`config.mk`:
```
export PLATFORM = ihp-sg13g2
export DESIGN_NAME = flash_cmd_arbiter
export DESIGN_NICKNAME = d
export VERILOG_FILES = /design/src/rtl/flash_cmd_arbiter.sv
export SDC_FILE = /design/constraint.sdc
export NUM_CORES = 1
export LEC_CHECK = 0
export ABC_CLOCK_PERIOD_IN_PS = 2700
export BUFFER_PORTS_ARGS = -buffer_cell sg13g2_buf_2
export CAP_MARGIN = 20
export CORE_UTILIZATION = 39
export DETAILED_ROUTE_END_ITERATION = 12
export GPL_ROUTABILITY_DRIVEN = 0
export GPL_TIMING_DRIVEN = 0
export PLACE_DENSITY = 0.66
export REMOVE_ABC_BUFFERS = 1
export SLEW_MARGIN = 20
export SYNTH_ARGS = -nofsm -noshare
export SYNTH_HDL_FRONTEND = slang
export SYNTH_SLANG_ARGS = --single-unit
```
`constraint.sdc`:
```
create_clock -name CLK -period 2.7 [get_ports CLK]
set_input_delay 0.54 -clock CLK [delete_from_list [all_inputs] [get_ports CLK]]
set_output_delay 0.54 -clock CLK [all_outputs]
set_load 0.02 [all_outputs]
```
`src/rtl/flash_cmd_arbiter.sv`:
```
// flash_cmd_arbiter
//   Round-robin arbiter sharing one SPI-flash command sequencer among NREQ
//   requesters. Only one operation is in flight at a time. Completion is
//   detected when the sequencer state returns to idle (0). Acknowledge and
//   operation watchdogs report timeouts through err. A hung sequencer raises
//   fault until it returns to idle.
// Ports:
//   CLK, RSTn      clock, asynchronous active-low reset
//   req            level request per requester
//   req_op         2-bit op per requester (0 RDID, 1 WRITE, 2 READ, 3 ERASE)
//   gnt            one-hot grant, held for the whole operation
//   done, err      1-cycle completion / timeout pulses to the owner
//   fault          high while a timed-out operation has not returned to idle
//   flash_cmd_o    one-hot command to the sequencer, asserted only in ISSUE
//   flash_state_i  sequencer state, 0 = idle
module flash_cmd_arbiter #(
  parameter int unsigned       NREQ    = 2,
  parameter int unsigned       TMO_W   = 24,
  parameter logic [TMO_W-1:0]  ACK_TMO = TMO_W'(16),
  parameter logic [TMO_W-1:0]  OP_TMO  = 24'd5_000_000
) (
  input  logic                CLK,
  input  logic                RSTn,
  input  logic [NREQ-1:0]     req,
  input  logic [2*NREQ-1:0]   req_op,
  output logic [NREQ-1:0]     gnt,
  output logic [NREQ-1:0]     done,
  output logic [NREQ-1:0]     err,
  output logic                fault,
  output logic [3:0]          flash_cmd_o,
  input  logic [3:0]          flash_state_i
);

  localparam int unsigned      OW       = (NREQ > 1) ? $clog2(NREQ) : 1;
  localparam logic [TMO_W-1:0] ACK_LAST = ACK_TMO - TMO_W'(1);
  localparam logic [TMO_W-1:0] OP_LAST  = OP_TMO - TMO_W'(1);

  typedef enum logic [1:0] {IDLE, ISSUE, BUSY, HANG} state_t;

  state_t           state;
  logic [3:0]       st_q;
  logic [OW-1:0]    rr_ptr;
  logic [OW-1:0]    owner;
  logic [TMO_W-1:0] timer;
  logic [TMO_W-1:0] timer_inc;
  logic [OW-1:0]    win;
  logic [1:0]       win_op;

  // First set request searching upward from p+1, wrapping modulo NREQ.
  // Iterating from the farthest candidate down lets the nearest one win.
  function automatic logic [OW-1:0] rr_pick(input logic [NREQ-1:0] r,
                                            input logic [OW-1:0]   p);
    logic [OW-1:0] w;
    logic [OW-1:0] idx;
    w = p;
    for (int unsigned k = NREQ; k >= 1; k--) begin
      idx = OW'((32'(p) + k) % NREQ);
      if (r[idx]) w = idx;
    end
    return w;
  endfunction

  always_comb begin
    win       = rr_pick(req, rr_ptr);
    win_op    = req_op[{win, 1'b0} +: 2];
    timer_inc = (timer == '1) ? timer : timer + TMO_W'(1);
  end

  always_ff @(posedge CLK or negedge RSTn) begin
    if (!RSTn) begin
      state       <= IDLE;
      st_q        <= '0;
      rr_ptr      <= OW'(NREQ - 1);
      owner       <= '0;
      timer       <= '0;
      gnt         <= '0;
      done        <= '0;
      err         <= '0;
      fault       <= 1'b0;
      flash_cmd_o <= '0;
    end else begin
      st_q <= flash_state_i;
      done <= '0;
      err  <= '0;
      case (state)
        IDLE: begin
          if (st_q == '0 && |req) begin
            owner       <= win;
            gnt         <= NREQ'(1) << win;
            flash_cmd_o <= 4'(1) << win_op;
            timer       <= '0;
            state       <= ISSUE;
          end
        end
        ISSUE: begin
          if (st_q != '0) begin
            flash_cmd_o <= '0;
            timer       <= '0;
            state       <= BUSY;
          end else if (timer == ACK_LAST) begin
            err         <= gnt;
            gnt         <= '0;
            flash_cmd_o <= '0;
            rr_ptr      <= owner;
            state       <= IDLE;
          end else begin
            timer <= timer_inc;
          end
        end
        BUSY: begin
          // Sequences never pass through 0 mid-operation: first 0 = finished.
          if (st_q == '0) begin
            done   <= gnt;
            gnt    <= '0;
            rr_ptr <= owner;
            state  <= IDLE;
          end else if (timer == OP_LAST) begin
            err    <= gnt;
            gnt    <= '0;
            fault  <= 1'b1;
            rr_ptr <= owner;
            state  <= HANG;
          end else begin
            timer <= timer_inc;
          end
        end
        HANG: begin
          if (st_q == '0) begin
            fault <= 1'b0;
            state <= IDLE;
          end
        end
        default: state <= IDLE;
      endcase
    end
  end

endmodule

```
`ihp-sg13g2_excerpts/config.mk`:
```
# From ihp-sg13g2/config.mk (excerpt)
# The design's config.mk overrides what is set with ?=.
export DONT_USE_CELLS += \
sg13g2_lgcp_1 \
sg13g2_sighold \
sg13g2_slgcp_1 \
sg13g2_dfrbp_2
export CORE_MARGIN ?= 17.5
export PLACE_DENSITY ?= 0.65
export MIN_ROUTING_LAYER    ?= Metal2
export MAX_ROUTING_LAYER    ?= Metal5
```
`ihp-sg13g2_excerpts/tech.lef`:
```
# From ihp-sg13g2/lef/sg13g2_tech.lef (excerpt)
LAYER Metal2
  TYPE ROUTING ;
  DIRECTION VERTICAL ;
  PITCH 0.48 ;
  WIDTH 0.20 ;
END Metal2
LAYER Metal3
  TYPE ROUTING ;
  DIRECTION HORIZONTAL ;
  PITCH 0.42 ;
  WIDTH 0.20 ;
END Metal3
LAYER Metal4
  TYPE ROUTING ;
  DIRECTION VERTICAL ;
  PITCH 0.48 ;
  WIDTH 0.20 ;
END Metal4
LAYER Metal5
  TYPE ROUTING ;
  DIRECTION HORIZONTAL ;
  PITCH 0.42 ;
  WIDTH 0.20 ;
END Metal5
# From ihp-sg13g2/lef/sg13g2_stdcell.lef (excerpt)
SITE CoreSite
  CLASS CORE ;
  SIZE 0.48 BY 3.78 ;
END CoreSite
```
`ihp-sg13g2_excerpts/setRC.tcl`:
```
# From ihp-sg13g2/setRC.tcl (excerpt)
# Resistance in kohm and capacitance in pF, per um of wire. Final timing uses extracted values instead.
set_layer_rc -layer Metal2 -resistance 2.53519E-03 -capacitance 1.69121E-04
set_layer_rc -layer Metal3 -resistance 1.54329E-03 -capacitance 1.82832E-04
set_layer_rc -layer Metal4 -resistance 6.31424E-04 -capacitance 1.66454E-04
set_layer_rc -layer Metal5 -resistance 6.84051E-04 -capacitance 8.57431E-05
set_wire_rc -signal -resistance 2.07259E-03 -capacitance 1.73072E-04
set_wire_rc -clock -resistance 2.48603E-03 -capacitance 1.44812E-04
```
`ihp-sg13g2_excerpts/cells.lib`:
```
/* Parts of the Liberty data used for synthesis and timing (excerpt, values as in the source). It
   holds, for a selection of cell families, the type with the most instances after synthesis (run
   1). Some cells of the worst setup path after layout (run 1) are included. Some of that path's
   arcs have their delay table, with only the index points near the path's slews and loads. Where
   several tables fit an arc's edges, the slowest sets its delay; tables that set no delay on this
   path are left out. Everything else is left out. */
/* ihp-sg13g2/lib/sg13g2_stdcell_typ_1p20V_25C.lib */
library (sg13g2_stdcell_typ_1p20V_25C) {
  delay_model : table_lookup;
  capacitive_load_unit (1,pf);
  leakage_power_unit : "1pW";
  time_unit : "1ns";
  voltage_unit : "1V";
  input_threshold_pct_fall : 50;
  input_threshold_pct_rise : 50;
  nom_temperature : 25;
  nom_voltage : 1.2;
  output_threshold_pct_fall : 50;
  output_threshold_pct_rise : 50;
  slew_lower_threshold_pct_fall : 20;
  slew_lower_threshold_pct_rise : 20;
  slew_upper_threshold_pct_fall : 80;
  slew_upper_threshold_pct_rise : 80;
  operating_conditions (sg13g2_stdcell_typ_1p20V_25C) {
    process : 1;
    temperature : 25;
    voltage : 1.2;
  }
  lu_table_template (TIMING_DELAY_7x7ds1) {
    variable_1 : input_net_transition;
    variable_2 : total_output_net_capacitance;
  }
  cell (sg13g2_a21oi_1) {
    area : 9.072;
    cell_leakage_power : 114.477;
    pin (Y) {
      direction : "output";
      function : "!((A1*A2)+B1)";
    }
    pin (A1) {
      direction : "input";
      capacitance : 0.00301392;
      rise_capacitance : 0.00298592;
      fall_capacitance : 0.00304192;
    }
    pin (A2) {
      direction : "input";
      capacitance : 0.00304949;
      rise_capacitance : 0.00309582;
      fall_capacitance : 0.00300316;
    }
    pin (B1) {
      direction : "input";
      capacitance : 0.00287829;
      rise_capacitance : 0.0029488;
      fall_capacitance : 0.00280779;
    }
  }
  cell (sg13g2_a21oi_2) {
    area : 14.5152;
    pin (Y) {
      direction : "output";
      function : "!((A1*A2)+B1)";
      timing () {
        related_pin : "A2";
        timing_sense : negative_unate;
        timing_type : combinational;
        cell_rise (TIMING_DELAY_7x7ds1) {
          index_1 ("0.0186, 0.0966, 0.174");
          index_2 ("0.001, 0.0468");
          values ( \
            "0.0509954, 0.185723", \
            "0.0785486, 0.218856", \
            "0.0945351, 0.246691" \
          );
        }
      }
    }
    pin (A1) {
      direction : "input";
      capacitance : 0.00581304;
      rise_capacitance : 0.00575811;
      fall_capacitance : 0.00586796;
    }
    pin (A2) {
      direction : "input";
      capacitance : 0.00608028;
      rise_capacitance : 0.00617136;
      fall_capacitance : 0.0059892;
    }
    pin (B1) {
      direction : "input";
      capacitance : 0.00564011;
      rise_capacitance : 0.00578165;
      fall_capacitance : 0.00549856;
    }
  }
  cell (sg13g2_buf_1) {
    area : 7.2576;
    pin (X) {
      direction : "output";
      function : "A";
      timing () {
        related_pin : "A";
        timing_sense : positive_unate;
        timing_type : combinational;
        cell_rise (TIMING_DELAY_7x7ds1) {
          index_1 ("0.0186, 0.0966, 0.174, 0.3294");
          index_2 ("0.001, 0.0234, 0.039");
          values ( \
            "0.0497009, 0.115315, 0.158891", \
            "0.0829743, 0.149228, 0.192875", \
            "0.103788, 0.170779, 0.214343", \
            "0.132908, 0.202704, 0.246186" \
          );
        }
      }
    }
    pin (A) {
      direction : "input";
      capacitance : 0.00226339;
      rise_capacitance : 0.00229273;
      fall_capacitance : 0.00223405;
    }
  }
  cell (sg13g2_dfrbpq_1) {
    area : 48.9888;
    cell_leakage_power : 510.516;
    pin (Q) {
      direction : "output";
      function : "IQ";
      timing () {
        related_pin : "CLK";
        timing_sense : non_unate;
        timing_type : rising_edge;
        cell_fall (TIMING_DELAY_7x7ds1) {
          index_1 ("0.0186, 0.0966");
          index_2 ("0.001, 0.0234");
          values ( \
            "0.154285, 0.209118", \
            "0.191894, 0.246853" \
          );
        }
      }
    }
    pin (CLK) {
      direction : "input";
      capacitance : 0.00276968;
      rise_capacitance : 0.00296935;
      fall_capacitance : 0.00253673;
    }
    pin (D) {
      direction : "input";
      capacitance : 0.00141962;
      rise_capacitance : 0.00140953;
      fall_capacitance : 0.00142972;
    }
    pin (RESET_B) {
      direction : "input";
      capacitance : 0.00508666;
      rise_capacitance : 0.00509659;
      fall_capacitance : 0.00507838;
    }
    ff (IQ,IQN) {
      clear : "RESET_B'";
      clocked_on : "CLK";
      next_state : "D";
    }
  }
  cell (sg13g2_inv_1) {
    area : 5.4432;
    cell_leakage_power : 63.0032;
    pin (Y) {
      direction : "output";
      function : "!(A)";
    }
    pin (A) {
      direction : "input";
      capacitance : 0.00286745;
      rise_capacitance : 0.0029192;
      fall_capacitance : 0.00281571;
    }
  }
  cell (sg13g2_mux2_1) {
    area : 18.144;
    pin (X) {
      direction : "output";
      function : "(!S*A0)+(S*A1)";
      timing () {
        related_pin : "S";
        timing_sense : negative_unate;
        timing_type : combinational;
        when : "(A0 * !A1)";
        cell_fall (TIMING_DELAY_7x7ds1) {
          index_1 ("0.0966, 0.174, 0.3294");
          index_2 ("0.001, 0.0234");
          values ( \
            "0.171992, 0.237997", \
            "0.193266, 0.259153", \
            "0.223782, 0.289763" \
          );
        }
      }
    }
    pin (A0) {
      direction : "input";
      capacitance : 0.00278055;
      rise_capacitance : 0.00282301;
      fall_capacitance : 0.00273808;
    }
    pin (A1) {
      direction : "input";
      capacitance : 0.00288461;
      rise_capacitance : 0.0029269;
      fall_capacitance : 0.00284232;
    }
    pin (S) {
      direction : "input";
      capacitance : 0.00505031;
      rise_capacitance : 0.00509659;
      fall_capacitance : 0.00500403;
    }
  }
  cell (sg13g2_nand2_1) {
    area : 7.2576;
    cell_leakage_power : 81.2456;
    pin (Y) {
      direction : "output";
      function : "!(A*B)";
    }
    pin (A) {
      direction : "input";
      capacitance : 0.00288593;
      rise_capacitance : 0.00292764;
      fall_capacitance : 0.00284422;
    }
    pin (B) {
      direction : "input";
      capacitance : 0.00297812;
      rise_capacitance : 0.00309603;
      fall_capacitance : 0.0028602;
    }
  }
  cell (sg13g2_nor4_2) {
    area : 21.7728;
    pin (Y) {
      direction : "output";
      function : "!(A+B+C+D)";
      timing () {
        related_pin : "C";
        timing_sense : negative_unate;
        timing_type : combinational;
        cell_rise (TIMING_DELAY_7x7ds1) {
          index_1 ("0.0966, 0.174");
          index_2 ("0.001, 0.0468");
          values ( \
            "0.115165, 0.392629", \
            "0.13108, 0.416917" \
          );
        }
      }
    }
    pin (A) {
      direction : "input";
      capacitance : 0.00575888;
      rise_capacitance : 0.00569235;
      fall_capacitance : 0.0058254;
    }
    pin (B) {
      direction : "input";
      capacitance : 0.00571716;
      rise_capacitance : 0.00569981;
      fall_capacitance : 0.0057345;
    }
    pin (C) {
      direction : "input";
      capacitance : 0.00567206;
      rise_capacitance : 0.00570015;
      fall_capacitance : 0.00564397;
    }
    pin (D) {
      direction : "input";
      capacitance : 0.00553397;
      rise_capacitance : 0.00571868;
      fall_capacitance : 0.00534926;
    }
  }
  cell (sg13g2_o21ai_1) {
    area : 9.072;
    cell_leakage_power : 126.64;
    pin (Y) {
      direction : "output";
      function : "!((A1+A2)*B1)";
    }
    pin (A1) {
      direction : "input";
      capacitance : 0.00337155;
      rise_capacitance : 0.00346418;
      fall_capacitance : 0.00327892;
    }
    pin (A2) {
      direction : "input";
      capacitance : 0.0033406;
      rise_capacitance : 0.00352754;
      fall_capacitance : 0.00315366;
    }
    pin (B1) {
      direction : "input";
      capacitance : 0.00320963;
      rise_capacitance : 0.00329962;
      fall_capacitance : 0.00311964;
    }
  }
  cell (sg13g2_or4_1) {
    area : 14.5152;
    pin (X) {
      direction : "output";
      function : "(A+B+C+D)";
      timing () {
        related_pin : "A";
        timing_sense : positive_unate;
        timing_type : combinational;
        cell_fall (TIMING_DELAY_7x7ds1) {
          index_1 ("0.0186, 0.0966");
          index_2 ("0.001, 0.0234");
          values ( \
            "0.186325, 0.273292", \
            "0.21251, 0.299456" \
          );
        }
      }
    }
    pin (A) {
      direction : "input";
      capacitance : 0.00258785;
      rise_capacitance : 0.00260102;
      fall_capacitance : 0.00257468;
    }
    pin (B) {
      direction : "input";
      capacitance : 0.00249715;
      rise_capacitance : 0.00253225;
      fall_capacitance : 0.00246206;
    }
    pin (C) {
      direction : "input";
      capacitance : 0.00246439;
      rise_capacitance : 0.00251537;
      fall_capacitance : 0.00241342;
    }
    pin (D) {
      direction : "input";
      capacitance : 0.00238229;
      rise_capacitance : 0.00248657;
      fall_capacitance : 0.00227801;
    }
  }
}
```
After elaboration in Yosys (flattened, before gate mapping)
Index checks and enable logic that the tools add are counted.
{"block": "word_totals", "register_bits": 43}
{"block": "classes", "add_sub_neg": 3, "magnitude_cmp": 2, "eq_ne": 16, "n_shift": 3, "muxes": 45, "reduce_logical": 16}
{"cell": "24-bit 2-to-1 mux", "n": 6}
{"cell": "24-bit one-hot mux with 3 select lines", "n": 1}
{"cell": "2-bit 2-to-1 mux", "n": 16}
{"cell": "24-bit by 1-bit adder with 24-bit output (second input constant)", "n": 1}
{"cell": "24-bit by 23-bit equality test with 1-bit output (second input constant)", "n": 1}
{"cell": "24-bit equality test (second input constant)", "n": 1}
{"cell": "24-bit by 4-bit equality test with 1-bit output (second input constant)", "n": 1}
{"cell": "2-bit inequality test (second input constant)", "n": 7}
{"cell": "1-bit 2-to-1 mux", "n": 13}
{"cell": "4-bit 2-to-1 mux", "n": 3}
{"cell": "4-bit AND reduction", "n": 3}
{"cell": "5-bit AND reduction", "n": 2}
{"cell": "3-bit inequality test (second input constant)", "n": 3}
{"cell": "2-bit one-hot mux with 4 select lines", "n": 1}
{"cell": "4-bit one-hot mux with 2 select lines", "n": 1}
{"cell": "2-bit one-hot mux with 3 select lines", "n": 1}
{"cell": "2-bit nonzero test", "n": 3}
{"cell": "2-bit equality test (second input constant)", "n": 2}
{"cell": "4-bit logical NOT", "n": 1}
{"cell": "1-bit by 2-bit < comparator with 1-bit output (second input constant)", "n": 2}
{"cell": "1-bit one-hot mux with 2 select lines", "n": 2}
{"cell": "2-bit one-hot mux with 2 select lines", "n": 1}
{"cell": "4-bit nonzero test", "n": 1}
{"cell": "4-bit by 3-bit indexed part select with 2-bit output", "n": 1}
{"cell": "10 further kinds", "n": 11}

Logic depth before layout (Yosys ltp)
Gate-level depths: netlist (run 1).
{"block": "logic_depth", "word_depth": 9, "mapped_depth": 9, "depth_no_buf": 6}

Least setup slack after synthesis (run 1)
OpenSTA, ideal clock, no wires.
{"block": "synth_path", "kind": "input port to flip-flop", "from": "in req[0]", "to": "reg timer[23]", "setup_ns": 0.128, "t_arrival_ns": 1.347, "t_required_ns": 2.572, "setup_slack_ns": 1.225, "cell_stages": 8, "path_buffers": 2, "cell_sequence": "nor2_1 > nor4_2 > a21oi_1 > a21oi_2 > buf_8 > buf_8 > nand3b_1 > a22oi_1"}
{"block": "synth_via", "elab_chain_len": 4}
{"element": "start, declared", "line": "24", "rtl": "input logic [NREQ-1:0] req,"}
{"element": "2-bit OR reduction", "line": "87", "rtl": "if (st_q == '0 && |req) begin"}
{"element": "1-bit logical AND", "line": "87"}
{"element": "2-bit inequality test (no line)"}
{"element": "5-bit AND reduction (no line)"}
{"element": "end signal, assigned", "line": "107", "rtl": "timer <= timer_inc;"}
{"element": "end signal, assigned", "line": "124", "rtl": "timer <= timer_inc;"}
{"element": "end, declared", "line": "44", "rtl": "logic [TMO_W-1:0] timer;"}
Every way passes these cells.
A chain may end at the register's enable or synchronous reset.

Final worst setup path (run 1)
{"block": "layout_path", "from": "reg st_q[2]", "to": "reg timer[0]"}
{"block": "layout_via", "elab_chain_len": 4, "elab_cells_between_ends": 9, "cone_classes": "3 x eq/ne; 2 x mux; 4 x reduce/logical"}
{"element": "start, declared", "line": "41", "rtl": "logic [3:0] st_q;"}
{"element": "start signal, assigned", "line": "82", "rtl": "st_q <= flash_state_i;"}
{"element": "4-bit logical NOT", "line": "87, 112"}
{"element": "1-bit logical AND", "line": "87"}
{"element": "2-bit inequality test (no line)"}
{"element": "5-bit AND reduction (no line)"}
Parallel ways exist; a longest one is shown, timed or not.

Use of the excerpt's cells after synthesis (run 1)
{"lib_cell": "dfrbpq_1", "n": 43, "total_area_um2": 2106.5}
{"lib_cell": "o21ai_1", "n": 39, "total_area_um2": 353.8}
{"lib_cell": "a21oi_1", "n": 27, "total_area_um2": 244.9}
{"lib_cell": "inv_1", "n": 24, "total_area_um2": 130.6}
{"lib_cell": "nand2_1", "n": 19, "total_area_um2": 137.9}
{"lib_cell": "buf_1", "n": 8, "total_area_um2": 58.1}
{"lib_cell": "nor4_2", "n": 2, "total_area_um2": 43.5}
{"lib_cell": "mux2_1", "n": 2, "total_area_um2": 36.3}
{"lib_cell": "a21oi_2", "n": 1, "total_area_um2": 14.5}
{"lib_cell": "or4_1", "n": 1, "total_area_um2": 14.5}
{"lib_cell": "types not in the excerpt (17)", "n": 118, "total_area_um2": 1220.7}
{"lib_cell": "total", "n": 284, "total_area_um2": 4361.4}

Cell delays on the worst setup path of the routed design (run 1)
Extracted parasitics: loads include the wires, and delays are computed at the effective capacitance, not at the whole load.
{"block": "layout_launch", "kind": "flip-flop to flip-flop", "launch_clk_at_ns": 0.2280}
{"lib_cell": "dfrbpq_1", "pins": "CLK to Q", "edges": "rise to fall", "input_wire_delay_ns": 0.0000, "input_transition_ns": 0.0449, "load_cap_pF": 0.0080, "cell_delay_ns": 0.1840}
{"lib_cell": "or4_1", "pins": "A to X", "edges": "fall to fall", "input_wire_delay_ns": 0.0001, "input_transition_ns": 0.0335, "load_cap_pF": 0.0107, "cell_delay_ns": 0.2289}
{"lib_cell": "buf_1", "pins": "A to X", "edges": "fall to fall", "input_wire_delay_ns": 0.0002, "input_transition_ns": 0.0652, "load_cap_pF": 0.0357, "cell_delay_ns": 0.1558}
{"lib_cell": "nor4_2", "pins": "C to Y", "edges": "fall to rise", "input_wire_delay_ns": 0.0003, "input_transition_ns": 0.1160, "load_cap_pF": 0.0099, "cell_delay_ns": 0.1734}
{"lib_cell": "buf_1", "pins": "A to X", "edges": "rise to rise", "input_wire_delay_ns": 0.0001, "input_transition_ns": 0.1473, "load_cap_pF": 0.0378, "cell_delay_ns": 0.2034}
{"lib_cell": "a21oi_1", "pins": "B1 to Y", "edges": "rise to fall", "input_wire_delay_ns": 0.0001, "input_transition_ns": 0.1597, "load_cap_pF": 0.0101, "cell_delay_ns": 0.0920}
{"lib_cell": "a21oi_2", "pins": "A2 to Y", "edges": "fall to rise", "input_wire_delay_ns": 0.0001, "input_transition_ns": 0.0916, "load_cap_pF": 0.0146, "cell_delay_ns": 0.1183}
{"lib_cell": "buf_1", "pins": "A to X", "edges": "rise to rise", "input_wire_delay_ns": 0.0001, "input_transition_ns": 0.0896, "load_cap_pF": 0.0232, "cell_delay_ns": 0.1452}
{"lib_cell": "buf_1", "pins": "A to X", "edges": "rise to rise", "input_wire_delay_ns": 0.0003, "input_transition_ns": 0.1012, "load_cap_pF": 0.0363, "cell_delay_ns": 0.1861}
{"lib_cell": "buf_1", "pins": "A to X", "edges": "rise to rise", "input_wire_delay_ns": 0.0004, "input_transition_ns": 0.1534, "load_cap_pF": 0.0340, "cell_delay_ns": 0.1943}
{"lib_cell": "mux2_1", "pins": "S to X", "edges": "rise to fall", "input_wire_delay_ns": 0.0004, "input_transition_ns": 0.1444, "load_cap_pF": 0.0017, "cell_delay_ns": 0.1872}
{"block": "layout_capture", "t_arrival_ns": 2.0987, "t_required_ns": 2.8183, "setup_slack_ns": 0.7196}

==> results of run 1 <==
## worst min-delay path: stages, from the launching register on
cell and delay (ns):
dfrbpq_1 0.18, inv_1 0.03, o21ai_1 0.05
## flip-flops by register name, summed over array words and instances, names as in the netlist
signal	count
rr_ptr	1
owner	1
flash_cmd_o	4
done	2
gnt	2
state	2
err	2
timer	24
st_q	4
fault	1
## logic make-up (layout without fill, tap and decap cells)
logic type / count (synthesis) / in the layout / share of synthesized area
simple gates: 113 / 113 / 0.242
flops: 43 / 43 / 0.483
compound gates: 88 / 88 / 0.198
mux: 2 / 2 / 0.00832
buf+inv: 38 / 82 / 0.0691
## placed cells by master, fill, tap and decap left out
master | netlist | layout
dfrbpq_1 | 43 | 43
o21ai_1 | 39 | 39
inv_1 | 24 | 29
a21oi_1 | 27 | 27
buf_1 | 8 | 22
buf_2 | 2 | 22
nand2_1 | 19 | 19
nand2b_1 | 17 | 17
nor2_1 | 16 | 16
nand3_1 | 12 | 12
nor3_1 | 11 | 11
a22oi_1 | 11 | 11
buf_4 | 0 | 9
nand4_1 | 8 | 8
a21o_1 | 8 | 8
nor4_1 | 6 | 6
and2_1 | 6 | 6
and3_1 | 4 | 4
or2_1 | 4 | 4
nand3b_1 | 3 | 3
and4_1 | 2 | 2
nor4_2 | 2 | 2
nor2b_1 | 2 | 2
a221oi_1 | 2 | 2
mux2_1 | 2 | 2
or4_1 | 1 | 1
a21oi_2 | 1 | 1
## final timing paths
check | slack, ns | to | startpoint
max | 0.72 | timer[0]$_DFFE_PN0P_ | st_q[2]$_DFF_PN0_
min | 0.30 | flash_cmd_o[3]$_DFFE_PN0P_ | flash_cmd_o[3]$_DFFE_PN0P_
max reg2reg | 0.72 | timer[0]$_DFFE_PN0P_ | st_q[2]$_DFF_PN0_
min reg2reg | 0.30 | flash_cmd_o[3]$_DFFE_PN0P_ | flash_cmd_o[3]$_DFFE_PN0P_
max in group asynchronous | 1.67 | timer[10]$_DFFE_PN0P_ | RSTn
min in group asynchronous | 0.68 | state[0]$_DFFE_PN0P_ | RSTn
## cells in the mapped netlist, drive strengths merged
cell     n
dfrbpq  43
o21ai   39
a21oi   28
inv     24
nand2   19
nand2b  17
nor2    16
buf     14
nand3   12
a22oi   11
nor3    11
a21o     8
nand4    8
nor4     8
and2     6
and3     4
or2      4
nand3b   3
a221oi   2
and4     2
mux2     2
nor2b    2
or4      1
## final cells by class
| cell class | instances | area [sq um] |
|---|---|---|
| clock inverter | 5 | 27.2 |
| multi-input combinational | 203 | 1950 |
| timing repair buffer | 44 | 359 |
| clock buffer | 9 | 131 |
| fill | 667 | 6020 |
| inverter | 24 | 131 |
| sequential | 43 | 2110 |
## power by group
group,switching (W),internal [W]
clock network,0.000148,0.000128
logic,0.000229,0.000117
registers,0.0000280,0.000950
total,0.000405,0.00119
## metrics by stage
stage	cell area, sq um	utilization	hold WS [ns]	setup slack, ns	instances
after floorplan	4190	-	0.260	0.961	270
after global placement	4390	0.409	0.286	0.550	292
after detailed placement	4550	0.424	0.286	0.670	314
after CTS	4710	0.439	0.298	0.725	328
after global routing	4710	0.439	0.315	0.551	328
final	4710	0.439	0.300	0.720	328
## layer usage
layer | vias up | track usage | routed length, microns
Metal3 | 45 | 0.0923 | 3530
Metal5 | - | 0 | 0
Metal1 | 1123 | - | -
Metal2 | 964 | 0.141 | 4210
Metal4 | 0 | 0.000705 | 146
==> impl_metrics.yaml, run 1 <==
run_status:
  status: "finished, final reports clean"
die:
  rows: 27
  tapCellCount: 0
  start_util: 0.407
  die_area_sq_um: 19800
  ioPinCount: 23
  core_area_sq_um: 10700
  die_y_microns: 141
  die_w_microns: 141
clocking:
  clockBufferDepth: 2
  cts_buffers: 9
  hold_buffers: 0
  post_cts_resized: 0
  cts_tree: "built"
  clock_sinks: 43
  cts_setup_buffers: 0
  cts-root-buf: "buf_4"
  clk_pin_slew_worst_paths_ns: 0.05
  clk_latency_ns: 0.23
  h-tree-depth: 3
worst_hold_path:
  min_path_type: "reg2reg"
  hold_depth: 2
timing:
  slew_headroom: 0.786
  max_freq_ghz: 0.505
  hold_viol_final: 0
  period_share: 0.733
  slew_violations: 0
  finalSetupTns_ns: 0
  setup-violations-final: 0
  rsz0062_at_grt: "false"
  fin_worst_skew_ns: 0.00490
  fin_crit_ns: 1.98
  drv_fanout: 0
  worst_pin_slew_ns: 0.537
synth:
  avgSynthCellArea_sq_um: 15.4
  netlist.area_leader.share: 0.483
  synth_cells: 284
  synth_seq_area_share: 0.483
  yosysUniqueCellTypes: 27
  yosys.area.top_type: "dfrbpq_1"
  synth_warnings: 1
  ys_seq_elements: 43
  syn_area_sq_um: 4360
  synth_area_leaders: "dfrbpq_1 (48%), o21ai_1 (8.1%), a21oi_1 (5.6%)"
worst_setup_path:
  crit_type: "reg2reg"
  cp-end-kind: "flip-flop"
  path_cells: "or4_1, buf_1, nor4_2, buf_1, a21oi_1, a21oi_2, buf_1, buf_1, buf_1, mux2_1"
  cp.arrival_ns: 2.10
  crit_fanout: 8
  path_delay_family: "buffers and inverters"
  crit_required_ns: 2.82
  startpoint_type: "flip-flop"
  cpPeakStageDelay_ns: 0.23
  slowest_stage: "or4_1"
  crit_cells: 10
  critical_path.most_common_cell: "buf_1"
  cp.buffers_inverters: 5
  worst-r2r-cell-count: 10
power_and_ir_drop:
  power_w: 0.00160
  powerDensity_nw_per_um2: 340
  leakage_nw: 392
  vdd_drop_max_v: 0.00255
route:
  viasPerCell: 6.50
  wl_per_cell_microns: 24.0
  vias: 2132
  antenna_left: 0
  drt-initial-drc-count: 132
  drcViolationCount: 0
  firstDrtPassIters: 4
  wirelength_mm: 7.89
finish:
  diodes: 0
  area_growth_pct: 7.95
  nNetsFinal: 337
  drive_gt1_frac: 0.104
placed_design:
  portBuffers: 22
  dp_hpwl_mm: 5.90
job:
  drv_cap: 0
grt:
  first_global_vias: 2137
  grt_pass1_wl_mm: 12.7
  antenna_found_initial: 0
  grt_max_degree: 9
  grt-ovfl-total: 0
  grtUsageTotal: 0.0571
Note: power is estimated with default switching activity, not from simulation.
==> run 2, diff against run 1 <==
Settings changed: ABC_CLOCK_PERIOD_IN_PS 2700 to 1700, PLACE_DENSITY 0.66 to 0.68.
Clock period 2.7 ns to 1.7 ns, I/O delays scaled along.
==> impl_metrics.yaml, run 2 (synthesized netlist as in run 1, its figures left out) <==
run_status:
  status: "finished, final reports clean"
timing:
  slew_violations: 0
  worst_pin_slew_ns: 0.479
  layout_setup_ws_ns: 0.100
  max_freq_ghz: 0.625
  setup-violations-final: 0
  holdWs_ns: 0.186
  fin_crit_ns: 1.60
  slew_headroom: 0.809
  hold_viol_final: 0
  finalSetupTns_ns: 0
  period_share: 0.941
  fin_worst_skew_ns: 0.00994
  drv_fanout: 0
finish:
  nNetsFinal: 344
  largestRegisters: "timer: 24 flops, flash_cmd_o: 4 flops, st_q: 4 flops"
  diodes: 0
  largest_reg_flops: 24
  final_cell_mix: "dfrbpq_1 (43), o21ai_1 (39), inv_1 (29), a21oi_1 (27), buf_2 (25)"
  area_growth_pct: 11.0
  postLayoutCoreUtil: 0.451
  layout_commonest_cell: "dfrbpq_1"
  drive_gt1_frac: 0.137
  regMostFlops: "timer"
die:
  ioPinCount: 23
  rows: 27
  die_w_microns: 141
  tapCellCount: 0
  core_area_sq_um: 10700
  die_y_microns: 141
  start_util: 0.407
  die_area_sq_um: 19800
clocking:
  cts-root-buf: "buf_4"
  clock_sinks: 43
  clk_latency_ns: 0.24
  clk_pin_slew_worst_paths_ns: 0.05
  clockBufferDepth: 2
  cts_tree: "built"
  cts_buffers: 9
  h-tree-depth: 3
route:
  wirelength_mm: 8.03
  viasPerCell: 6.45
  firstDrtPassIters: 4
  drt-initial-drc-count: 143
  wl_per_cell_microns: 24.0
  drcViolationCount: 0
  wl_metal3_mm: 3.49
  vias: 2160
  wl_metal2_mm: 4.33
  wl_metal4_microns: 203
  antenna_left: 0
worst_hold_path:
  hold_depth: 1
  hp-start: "flash_state_i[3]"
  min_path_type: "in2reg"
  hold_end: "st_q[3]$_DFF_PN0_"
worst_setup_path:
  cp.arrival_ns: 1.72
  cp.buffers_inverters: 3
  r2r_end: "timer[0]$_DFFE_PN0P_"
  cpPeakStageDelay_ns: 0.26
  worst-r2r-cell-count: 8
  path_delay_family: "simple AND/OR/NAND/NOR gates"
  path_cells: "and4_1, nand4_1, o21ai_1, a21oi_2, buf_8, buf_4, buf_4, mux2_1"
  crit_type: "reg2reg"
  critical_path.most_common_cell: "buf_4"
  crit_required_ns: 1.82
  crit_fanout: 8
  crit_cells: 8
  startpoint_type: "flip-flop"
  cp-end-kind: "flip-flop"
  slowest_stage: "and4_1"
  rr_startpoint: "timer[0]$_DFFE_PN0P_"
  ff2ff_setup_slack_ns: 0.10
power_and_ir_drop:
  pwr-share-comb: 0.235
  leakage_nw: 384
  net-switching-power_w: 0.000663
  clkPwrFrac: 0.169
  power.internal_w: 0.00195
  power_w: 0.00261
  powerDensity_nw_per_um2: 539
  vdd_drop_max_v: 0.00291
  p_seq_frac: 0.595
  swShare: 0.254
grt:
  first_global_vias: 2115
  grt_pass1_wl_mm: 12.8
  grtUsageTotal: 0.0573
  antenna_found_initial: 0
  grt-ovfl-total: 0
  grt_max_degree: 9
placed_design:
  place_ws_ns: -0.321
  dp_hpwl_mm: 5.88
  portBuffers: 22
job:
  drv_cap: 0
==> run 2: cell types whose count changed in the layout (fill, tap and decap cells not counted), sizes merged <==
cell  change
buf       +7
==> run 2: routing by layer <==
layer   part of all wire  vias up  GRT usage
Metal5                 0        -          0
Metal3              0.44       50     0.0912
Metal1                 -     1134          -
Metal2              0.54      976      0.144
Metal4             0.025        0          0
==> run 2: how the worst max path moves through the flow <==
stage                               from                    end  slack, ns
floorplan              st_q[2]$_DFF_PN0_  timer[18]$_DFFE_PN0P_     -0.004
global placement       st_q[2]$_DFF_PN0_  timer[18]$_DFFE_PN0P_      -0.36
detailed placement     st_q[2]$_DFF_PN0_   timer[0]$_DFFE_PN0P_      -0.32
CTS                    st_q[2]$_DFF_PN0_   timer[0]$_DFFE_PN0P_       0.01
global route           st_q[1]$_DFF_PN0_   timer[1]$_DFFE_PN0P_      -0.01
finish              timer[0]$_DFFE_PN0P_   timer[0]$_DFFE_PN0P_       0.10
==> run 2: area by class of cell <==
type / instances / area [sq um]
repair buffers: 51 / 483
inverters: 24 / 131
flip-flops and latches: 43 / 2110
multi-input cells: 203 / 1970
clock inverters: 5 / 27.2
clock buffers: 9 / 131
fillers: 666 / 5890
==> run 2: per-stage QoR <==
step                instance area (sq um)  instances
floorplan                            4190        270
global placement                     4390        292
detailed placement                   4550        314
CTS                                  4730        328
global route                         4840        335
finish                               4840        335
==> run 2: timing repair <==
| action | CTS | global route |
|---|---|---|
| setup endpoints to repair | 19 | 24 |
| endpoints found under the hold margin | 0 | 0 |
| gates cloned | 0 | 0 |
| hold buffers | 0 | 0 |
| setup buffers | 1 | 7 |
| pin swaps | 1 | 6 |
| resized for setup | 9 | 5 |
==> run 2: power groups by stage <==
stage / combinational [W] / clock [W] / sequential, W
6_report: 0.000615 / 0.000441 / 0.00155
5_1_grt: 0.000680 / 0.000491 / 0.00156
4_1_cts: 0.000570 / 0.000455 / 0.00155
3_5_place_dp: 0.000548 / 0 / 0.00157
3_3_place_gp: 0.000487 / 0 / 0.00159
2_1_floorplan: 0.000313 / 0 / 0.00160
==> run 2: worst register-to-register path, delay by kind of cell (launching register included) <==
family	cells	stage delay (ns)
AO/OA/AOI/OAI	2	0.35
buffers and inverters	3	0.29
flip-flops	1	0.25
multiplexers	1	0.13
AND/OR/NAND/NOR	2	0.47
==> run 3, diff against run 2 <==
Settings changed: SETUP_SLACK_MARGIN from default to 0.4.
==> impl_metrics.yaml, run 3 (synthesized netlist as in run 1, its figures left out) <==
placed_design:
  portBuffers: 22
  placed_cells: 314
  dp_hpwl_mm: 5.88
  dpl_cell_area_sq_um: 4550
route:
  wl_metal4_microns: 752
  top_layer: "Metal5"
  viasPerCell: 6.42
  antenna_left: 0
  wl_per_cell_microns: 25.2
  firstDrtPassIters: 4
  drt-initial-drc-count: 210
  vias: 2618
  wirelength_mm: 10.3
  drcViolationCount: 0
  wl_metal3_mm: 4.04
  wl_metal2_mm: 5.49
die:
  die_area_sq_um: 19800
  core_area_sq_um: 10700
  tapCellCount: 0
  die_w_microns: 141
  start_util: 0.407
  die_y_microns: 141
  ioPinCount: 23
  rows: 27
grt:
  grt-ovfl-total: 0
  grtUsageTotal: 0.0680
  grt_max_degree: 9
  antenna_found_initial: 0
  first_global_vias: 2461
  grt_pass1_wl_mm: 15.2
job:
  drv_cap: 0
timing:
  fin_crit_ns: 1.61
  drv_fanout: 0
  max_freq_ghz: 0.620
  period_share: 0.950
  fin_worst_skew_ns: 0.0100
  slew_headroom: 0.857
  worst_pin_slew_ns: 0.358
  setup-violations-final: 0
  hold_viol_final: 0
  rsz0062_at_grt: "true"
  slew_violations: 0
power_and_ir_drop:
  powerDensity_nw_per_um2: 546
  vdd_drop_max_v: 0.00507
  leakage_nw: 345
worst_setup_path:
  crit_type: "reg2reg"
  cp-end-kind: "flip-flop"
  cp.arrival_ns: 1.72
  crit_required_ns: 1.80
  startpoint_type: "flip-flop"
  crit_fanout: 3
finish:
  final_cell_mix: "buf_1 (68), o21ai_1 (39), buf_2 (33), dfrbpq_1 (30), inv_1 (29)"
  layout_commonest_cell: "buf_1"
  area_growth_pct: 35.9
  fin_cells: 408
  regMostFlops: "timer"
  diodes: 0
  largestRegisters: "timer: 24 flops, flash_cmd_o: 4 flops, st_q: 4 flops"
  drive_gt1_frac: 0.267
  fin_area_sq_um: 5930
  nNetsFinal: 417
  largest_reg_flops: 24
clocking:
  clk_pin_slew_worst_paths_ns: 0.05
  hold_buffers: 0
  cts_tree: "built"
  cts_buffers: 9
  clk_latency_ns: 0.23
  h-tree-depth: 3
  cts-root-buf: "buf_4"
  clockBufferDepth: 2
  clock_sinks: 43
worst_hold_path:
  min_path_type: "in2reg"
run_status:
  status: "finished, final reports clean"
## run 3: path summary, 6_finish.rpt
kind	startpoint	endpoint	slack [ns]	cells past startpoint
worst min register to register	flash_cmd_o[0]$_DFFE_PN0P_	flash_cmd_o[0]$_DFFE_PN0P_	0.30	2
worst max-delay path	st_q[3]$_DFF_PN0_	flash_cmd_o[0]$_DFFE_PN0P_	0.09	16
worst max register to register	st_q[3]$_DFF_PN0_	flash_cmd_o[0]$_DFFE_PN0P_	0.09	16
max in group asynchronous	RSTn	timer[10]$_DFFE_PN0P_	0.85	3
min in group asynchronous	RSTn	st_q[0]$_DFF_PN0_	0.42	2
worst min-delay path	flash_state_i[3]	st_q[3]$_DFF_PN0_	0.19	1
## run 3: final cells by class
cell class	count	area [sq um]
multi-input combinational	203	2120
sequential	43	2130
clock inverter	5	27.2
clock buffer	9	131
fill	566	4800
inverter	24	131
timing repair buffer	124	1390
## run 3: report_power, final
part	switching, W	internal (W)
combinational	0.000566	0.000668
clock	0.000242	0.000204
sequential	0.0000392	0.00151
## run 3: worst max-delay path, stage by stage (launching register included)
cell and delay, ns:
dfrbpq_1 0.18, or4_1 0.22, buf_8 0.09, buf_16 0.07, nor4_2 0.11, buf_1 0.10
buf_1 0.07, buf_1 0.08, buf_1 0.08, buf_1 0.07, buf_1 0.06, buf_1 0.06
buf_1 0.06, buf_1 0.07, buf_1 0.07, o21ai_1 0.05, o21ai_1 0.04
## run 3: timing repair
| item | CTS | global route |
|---|---|---|
| cloned | 0 | 0 |
| pin swaps | 30 | 12 |
| setup buffers | 64 | 16 |
| resized for setup | 62 | 34 |
| setup endpoints to repair | 34 | 35 |
## run 3: routing by layer
layer / global-route usage / vias up
Metal1: - / 1290
Metal2: 0.181 / 1193
Metal3: 0.0977 / 133
Metal4: 0.00423 / 2
Metal5: 0 / -
## run 3: through the flow
stage / total power, W / hold WS, ns / utilization / setup TNS [ns] / worst slack [ns]
final: 0.00323 / 0.189 / 0.552 / 0 / 0.0858
after global routing: 0.00337 / 0.159 / 0.552 / -0.00596 / -0.00596
after CTS: 0.00298 / 0.179 / 0.519 / 0 / 0.212
after detailed placement: 0.00212 / 0.289 / 0.424 / -3.04 / -0.321
after global placement: 0.00207 / 0.287 / 0.409 / -7.36 / -0.358
after floorplan: 0.00191 / 0.260 / - / -0.00387 / -0.00387
